--- config.mk ---
export PLATFORM = asap7
export DESIGN_NAME = axis_coeff_reduce
export DESIGN_NICKNAME = d
export VERILOG_FILES = /design/src/rtl/axis_coeff_reduce.sv
export SDC_FILE = /design/constraint.sdc
export NUM_CORES = 1
export LEC_CHECK = 0
export BUFFER_PORTS_ARGS = -buffer_cell BUFx3_ASAP7_75t_R
export CORE_MARGIN = 1
export CORE_UTILIZATION = 50
export CORNER = BC
export DETAILED_ROUTE_END_ITERATION = 10
export PLACE_DENSITY = 0.86
export SLEW_MARGIN = 0
export SYNTH_ARGS = -nofsm -noshare
export SYNTH_HDL_FRONTEND = slang
export SYNTH_SLANG_ARGS = --single-unit
--- constraint.sdc ---
# times in ps, capacitances in fF
create_clock -name clk -period 620 [get_ports clk]
set_clock_uncertainty 15 [all_clocks]
set_input_delay 31 -clock clk [delete_from_list [all_inputs] [get_ports clk]]
set_output_delay 31 -clock clk [all_outputs]
set_load 3 [all_outputs]
--- src/rtl/axis_coeff_reduce.sv ---
// AXI-stream coefficient reducer: folds raw words into [0,Q),
// regenerates frame boundaries, flags framing errors; OR+skid output.
//
// Ports:
//   clk, s_rst          clock, synchronous active-high reset
//   s_data/s_vld/s_last input stream, s_rdy registered ready
//   m_data/m_vld/m_last output stream, m_rdy downstream ready
//   err_early_last      pulse: s_last before the final beat
//   err_missing_last    pulse: final beat without s_last
//   frame_cnt           frames accepted (wrapping)
//   err_cnt             framing errors (saturating)
module axis_coeff_reduce #(
  parameter int N = 16,
  parameter int DATAW = 64,
  parameter int COEFFW = 32,
  parameter logic [COEFFW-1:0] Q = 32'hFFFF_FFFB,
  parameter int CNTW = 32
) (
  input  logic              clk,
  input  logic              s_rst,
  input  logic [DATAW-1:0]  s_data,
  input  logic              s_vld,
  input  logic              s_last,
  output logic              s_rdy,
  output logic [COEFFW-1:0] m_data,
  output logic              m_vld,
  output logic              m_last,
  input  logic              m_rdy,
  output logic              err_early_last,
  output logic              err_missing_last,
  output logic [CNTW-1:0]   frame_cnt,
  output logic [15:0]       err_cnt
);

  localparam int CW = $clog2(N);
  localparam logic [CW-1:0] LASTB = CW'(N - 1);

  logic [CW-1:0]     r_cnt;
  logic              r_rdy;
  logic              r_or_vld;
  logic              r_or_last;
  logic [COEFFW-1:0] r_or_data;
  logic              r_sk_vld;
  logic              r_sk_last;
  logic [COEFFW-1:0] r_sk_data;
  logic              r_err_early;
  logic              r_err_miss;
  logic [CNTW-1:0]   r_frame_cnt;
  logic [15:0]       r_err_cnt;

  logic [COEFFW-1:0] w_x;
  logic [COEFFW-1:0] w_y;
  logic              w_acc;
  logic              w_drain;
  logic              w_end;
  logic              w_term;
  logic              w_early;
  logic              w_miss;
  logic              w_sk_nxt;

  // Q > 2^(COEFFW-1), so one subtraction always lands in [0,Q).
  assign w_x = s_data[COEFFW-1:0];
  assign w_y = (w_x >= Q) ? w_x - Q : w_x;

  assign w_acc   = s_vld & r_rdy;
  assign w_drain = r_or_vld & m_rdy;
  assign w_end   = (r_cnt == LASTB);
  assign w_term  = s_last | w_end;
  assign w_early = w_acc & s_last & ~w_end;
  assign w_miss  = w_acc & ~s_last & w_end;

  // Skid holds a beat only when OR is stuck; it empties on any drain.
  assign w_sk_nxt = r_sk_vld ? ~w_drain
                             : (w_acc & r_or_vld & ~w_drain);

  always_ff @(posedge clk) begin
    if (s_rst) begin
      r_cnt       <= '0;
      r_rdy       <= 1'b0;
      r_or_vld    <= 1'b0;
      r_or_last   <= 1'b0;
      r_or_data   <= '0;
      r_sk_vld    <= 1'b0;
      r_sk_last   <= 1'b0;
      r_sk_data   <= '0;
      r_err_early <= 1'b0;
      r_err_miss  <= 1'b0;
      r_frame_cnt <= '0;
      r_err_cnt   <= '0;
    end else begin
      r_err_early <= w_early;
      r_err_miss  <= w_miss;
      if ((w_early | w_miss) && (r_err_cnt != 16'hFFFF))
        r_err_cnt <= r_err_cnt + 16'd1;

      if (w_acc) begin
        r_cnt <= w_term ? '0 : r_cnt + CW'(1);
        if (w_term)
          r_frame_cnt <= r_frame_cnt + CNTW'(1);
      end

      r_sk_vld <= w_sk_nxt;
      r_rdy    <= ~w_sk_nxt;

      if (r_sk_vld) begin
        if (w_drain) begin
          r_or_data <= r_sk_data;
          r_or_last <= r_sk_last;
        end
      end else if (w_acc) begin
        if (!r_or_vld || w_drain) begin
          r_or_vld  <= 1'b1;
          r_or_data <= w_y;
          r_or_last <= w_term;
        end else begin
          r_sk_data <= w_y;
          r_sk_last <= w_term;
        end
      end else if (w_drain) begin
        r_or_vld <= 1'b0;
      end
    end
  end

  assign s_rdy            = r_rdy;
  assign m_data           = r_or_data;
  assign m_vld            = r_or_vld;
  assign m_last           = r_or_last;
  assign err_early_last   = r_err_early;
  assign err_missing_last = r_err_miss;
  assign frame_cnt        = r_frame_cnt;
  assign err_cnt          = r_err_cnt;

endmodule
After elaboration in Yosys (flattened, before gate mapping). Index checks and enable logic that the tools add are counted.

Flip-flop bits (word level): 123. Output and inout bits: 85.

Bitwise gates (word level): 16. Muxes and demuxes: 14. Reduce and logical (&&, ||, !) cells: 10. Add/subtract/negate cells: 4. Order comparisons: 1. Equality and inequality tests: 4.

Operator list (count): 32-bit two-way mux (5); 32-bit by 1-bit adder with 32-bit output (second input constant) (1); 32-bit greater-or-equal comparator (second input constant) (1); 32-bit subtractor (second input constant) (1); 16-bit by 1-bit adder with 16-bit output (second input constant) (1); 16-bit != test (second input constant) (1); 3-bit AND reduction (3); 1-bit AND (8); 1-bit two-way mux (8); 1-bit inverter (6); 2-bit nonzero test (3); 4-bit by 1-bit adder with 4-bit output (second input constant) (1); 4-bit == test (second input constant) (1); 4-bit two-way mux (1); 2-bit by 1-bit != test with 1-bit output (second input constant) (2); 1-bit OR (2); 2-bit AND reduction (1); 1-bit logical AND (1); 1-bit zero test (1); 1-bit logical OR (1).

Longest topological paths before layout.
Depth after elaboration: 5. Mapped depth: 7. Gate-level depth less buffers: 5.

Worst setup path before layout. Ideal clock, no wire load.

Path type: reg2reg. Start: register r_frame_cnt[3] (netlist: frame_cnt[3]). End: register r_frame_cnt[29] (netlist: frame_cnt[29]). Arrival: 202.2 ps. Data required time: 589.8 ps. Path slack: 387.6 ps. Stages on the path, launching flop included: 8. Library setup time: 15.2 ps. Cell sequence: DFFHQNx1 OR5x1 BUFx3 OR3x2 OR5x1 BUFx6f OAI21x1 AND3x2.

Word-level cells in the longest chain between the ends: 1.

Ends and longest elaborated chain: from (decl) (line 48) `logic [CNTW-1:0] r_frame_cnt;`; from (signal assigned) (line 99) `r_frame_cnt <= r_frame_cnt + CNTW'(1);`; 32-bit by 1-bit adder with 32-bit output (line 99).

No other way between the ends. A chain may end at the register's enable or synchronous reset.

Worst setup path after layout.
Start: register r_sk_vld. End: register r_sk_data[0].

Word-level cells in the longest chain between the ends: 2.

Ends and longest elaborated chain: from (decl) (line 43) `logic r_sk_vld;`; from (signal assigned) (line 102) `r_sk_vld <= w_sk_nxt;`; 1-bit inverter (no source line); 3-bit AND reduction (no source line); to (signal assigned) (line 116) `r_sk_data <= w_y;`; to (decl) (line 45) `logic [COEFFW-1:0] r_sk_data;`.

No other way between the ends.

==> impl_metrics.py <==
metrics = {
    "floorplanning": {
        "boundaryPins": 154,
        "core_area_um2": 184,
        "placementRows": 50,
        "die_x_um": 15.7,
        "die_h_um": 15.7,
        "dieArea_um2": 245,
        "start_util_pct": 50.7,
    },
    "worst_setup_path": {
        "cp_top_family": "buffers and inverters",
        "r2r-end": "r_sk_data[0]$_SDFFE_PP0P_",
        "critPathKind": "reg -> reg",
        "slowest_delay_ps": 98,
        "reg2reg_from": "r_sk_vld$_SDFF_PP0_",
        "timing.critical_path.buf_inv": 2,
        "cp_max_fo": 40,
        "worst-r2r-cell-count": 5,
        "crit_slowest_cell": "INVx1",
        "startpoint_type": "register",
        "critPathCaptureType": "register",
        "cp_cell_sequence": "BUFx3, INVx1, OR3x1, OR4x1, NAND3x1",
        "critPathRequiredTime_ps": 654,
        "r2r_slack_ps": 300,
        "crit_arrival_ps": 355,
    },
    "finish": {
        "diodes": 0,
        "area_delta_synth_final_pct": 22.6,
        "nNetsFinal": 964,
        "post_route_cells_drive_above_1_share_pct": 38.7,
        "finish.utilization_pct": 62.2,
        "stdcell_count": 1007,
    },
    "pwr": {
        "p_leak_nw": 71.8,
        "ir_worst_vdd_mv": 2.71,
        "power_density_nw_per_um2": 6890,
        "p_total_uw": 787,
    },
    "sta": {
        "fmax_mhz": 3120,
        "setup_viol": 0,
        "slew_viol_final": 0,
        "finalHoldViolations": 0,
        "layout_min_cycle_time_ps": 320,
        "setup_slack_ps": 300,
        "finalCritPeriodShare_pct": 51.7,
        "slew-limit-headroom_pct": 22.6,
        "tns_ps": 0,
        "rsz0062_at_grt": "false",
        "worstMarginPinSlew_ps": 248,
    },
    "routing": {
        "routed_wl_um": 1960,
        "dr_total_vias": 7103,
        "drt-initial-drc-count": 116,
        "remaining_drc_errors": 0,
        "viasPerCell": 7.05,
        "firstDrtPassIters": 4,
        "wl_per_cell_um": 1.95,
        "drtAntennaViolNets": 0,
    },
    "place": {
        "numPortBuffers": 121,
        "dp_slack_ps": 293,
        "dp_cells": 902,
        "routabilityCongestion": 0.554,
        "post-dp-hpwl_um": 1250,
    },
    "synth": {
        "synthesis.instances": 727,
        "synth_nets": 796,
        "yosys_warnings": 1,
        "synth_cell_types": 37,
        "mappedNetlistArea_um2": 93.2,
        "syn_avg_cell_area_um2": 0.128,
        "synth_seq_cells": 123,
        "synth.yosys.seq_area_share_pct": 38.5,
    },
    "global_route": {
        "grt.m3_usage_pct": 19.7,
        "grt_max_degree": 64,
        "track_usage_pct": 9.68,
        "grt_use_m4_pct": 3.99,
        "grt_util_m2_pct": 20.9,
        "grt_pass1_vias": 6662,
        "grt_overflow": 0,
        "grt_busiest_layer": "M2",
        "grt_pass1_wl_um": 3120,
    },
    "clock_network": {
        "post-cts-setup-buffers": 0,
        "clock_latency_ps": 61,
        "cts_sinks": 123,
        "root_buffer": "BUFx4",
        "cts_tree": "done",
        "cts_inserted_buffers": 17,
        "cts-htree-levels": 4,
        "clkTransAtPathRegs_ps": 11,
        "clockBufferDepth": 2,
    },
    "min_path": {
        "hp-start": "s_rst",
        "worstHoldPathCells": 2,
        "whs_endpoint": "m_data[11]$_SDFFE_PP0P_",
        "worstHoldPathType": "in -> reg",
    },
    "status": {
        "status": "completed",
    },
    "job": {
        "drv_cap": 0,
    },
}
## per-stage QoR
stage	area, um2	hold slack, ps
CTS	114	0.942
finish	114	2.91
global placement	103	23.7
global route	114	1.95
floorplan	93.2	15.5
detailed placement	103	24.5
## per-layer routing
metal,vias to the layer above,wire (um)
M7,-,0
M3,422,979
M2,3784,725
M1,2830,-
M6,0,0
M5,0,48
M4,67,207
## power by group
group	internal, mW	total [mW]	switching (mW)
registers	0.312	0.320	0.00722
clock network	0.252	0.376	0.124
logic	0.0448	0.0921	0.0473
total	0.609	0.787	0.179
## state kept, by name (all words and copies together), names as in the netlist
| signal | flops |
|---|---|
| r_sk_last | 1 |
| r_cnt | 4 |
| m_data | 32 |
| r_sk_vld | 1 |
| r_sk_data | 32 |
| frame_cnt | 32 |
| err_early_last | 1 |
| err_cnt | 16 |
| s_rdy | 1 |
| err_missing_last | 1 |
| m_vld | 1 |
| m_last | 1 |
## what timing repair did
item / in CTS / in global routing
hold buffers: 74 / 0
setup endpoints to repair: 0 / 0
resized for setup: 0 / 0
hold endpoints to repair: 70 / 0
## how the worst max path moves through the flow
stage	start	endpoint	slack [ps]	depth (start not counted)
2_1_floorplan	frame_cnt[3]$_SDFFE_PP0P_	frame_cnt[29]$_SDFFE_PP0P_	388	7
3_3_place_gp	r_sk_vld$_SDFF_PP0_	m_data[1]$_SDFFE_PP0P_	295	6
3_5_place_dp	r_sk_vld$_SDFF_PP0_	m_data[1]$_SDFFE_PP0P_	293	6
4_1_cts	r_sk_vld$_SDFF_PP0_	m_data[1]$_SDFFE_PP0P_	294	6
5_1_grt	r_sk_vld$_SDFF_PP0_	m_data[1]$_SDFFE_PP0P_	287	6
6_report	r_sk_vld$_SDFF_PP0_	r_sk_data[0]$_SDFFE_PP0P_	300	5
## cell families after synthesis
logic type / count (synthesis) / share of synthesized area, %
buffers and inverters: 178 / 10.4
AOI/OAI and AO/OA: 150 / 22.3
xor gates and xnor gates: 13 / 2.28
DFF: 123 / 38.5
and+or+nand+nor: 263 / 26.5
## cell usage in the layout, fill, tap and decap left out, drive strengths merged
cell type  instances
BUF              227
INV              131
DFFHQN           123
OR3               63
NAND2             46
AND2              41
OA21              34
AND3              33
AOI221            30
OAI22             29
OR4               20
OAI21             18
NOR2              14
AO21              14
OR5               13
XNOR2             13
AND4              12
OR2                8
OA211              7
AOI21              7
AND5               7
AOI211             5
NOR3               3
NAND3              3
AO31               2
AO32               2
AO211              1
AOI22              1
## cells in the mapped netlist
master,number,share of area [%]
INVx1,129,6.1
DFFHQNx1,123,38
OR3x1,60,5.6
NAND2x1,46,4.3
AND2x2,41,3.8
BUFx2,39,3.1
OA21x2,34,3.7
AOI221x1,30,6.6
OAI22x1,29,4.5
AND3x1,26,2.4
OAI21x1,18,2.3
AO21x1,14,1.3
NOR2x1,14,1.3
OR4x1,14,1.5
OR5x1,13,1.6
AND4x1,12,1.3
XNOR2x2,10,1.7
OR2x2,8,0.75
AND3x2,7,0.77
AND5x1,7,0.88
AOI21x1,7,0.88
OA211x2,7,0.88
OR4x2,6,0.75
AOI211x1,5,0.94
BUFx6f,5,0.78
NAND3x1,3,0.52
NOR3x1,3,0.52
OR3x2,3,0.33
XNOR2x1,3,0.56
AO31x2,2,0.50
AO32x1,2,0.25
BUFx3,2,0.19
AO211x2,1,0.25
AOI22x1,1,0.16
BUFx4,1,0.11
BUFx4f,1,0.13
BUFx5,1,0.13
## layout make-up
class	count	area (um2)
fill	878	69.5
multi-input combinational	426	47.8
sequential	123	35.9
timing repair buffer	198	16.2
inverter	129	5.66
clock buffer	29	5.61
tap	100	2.92
clock inverter	2	0.146
Note: power is estimated with default switching activity, not from simulation.
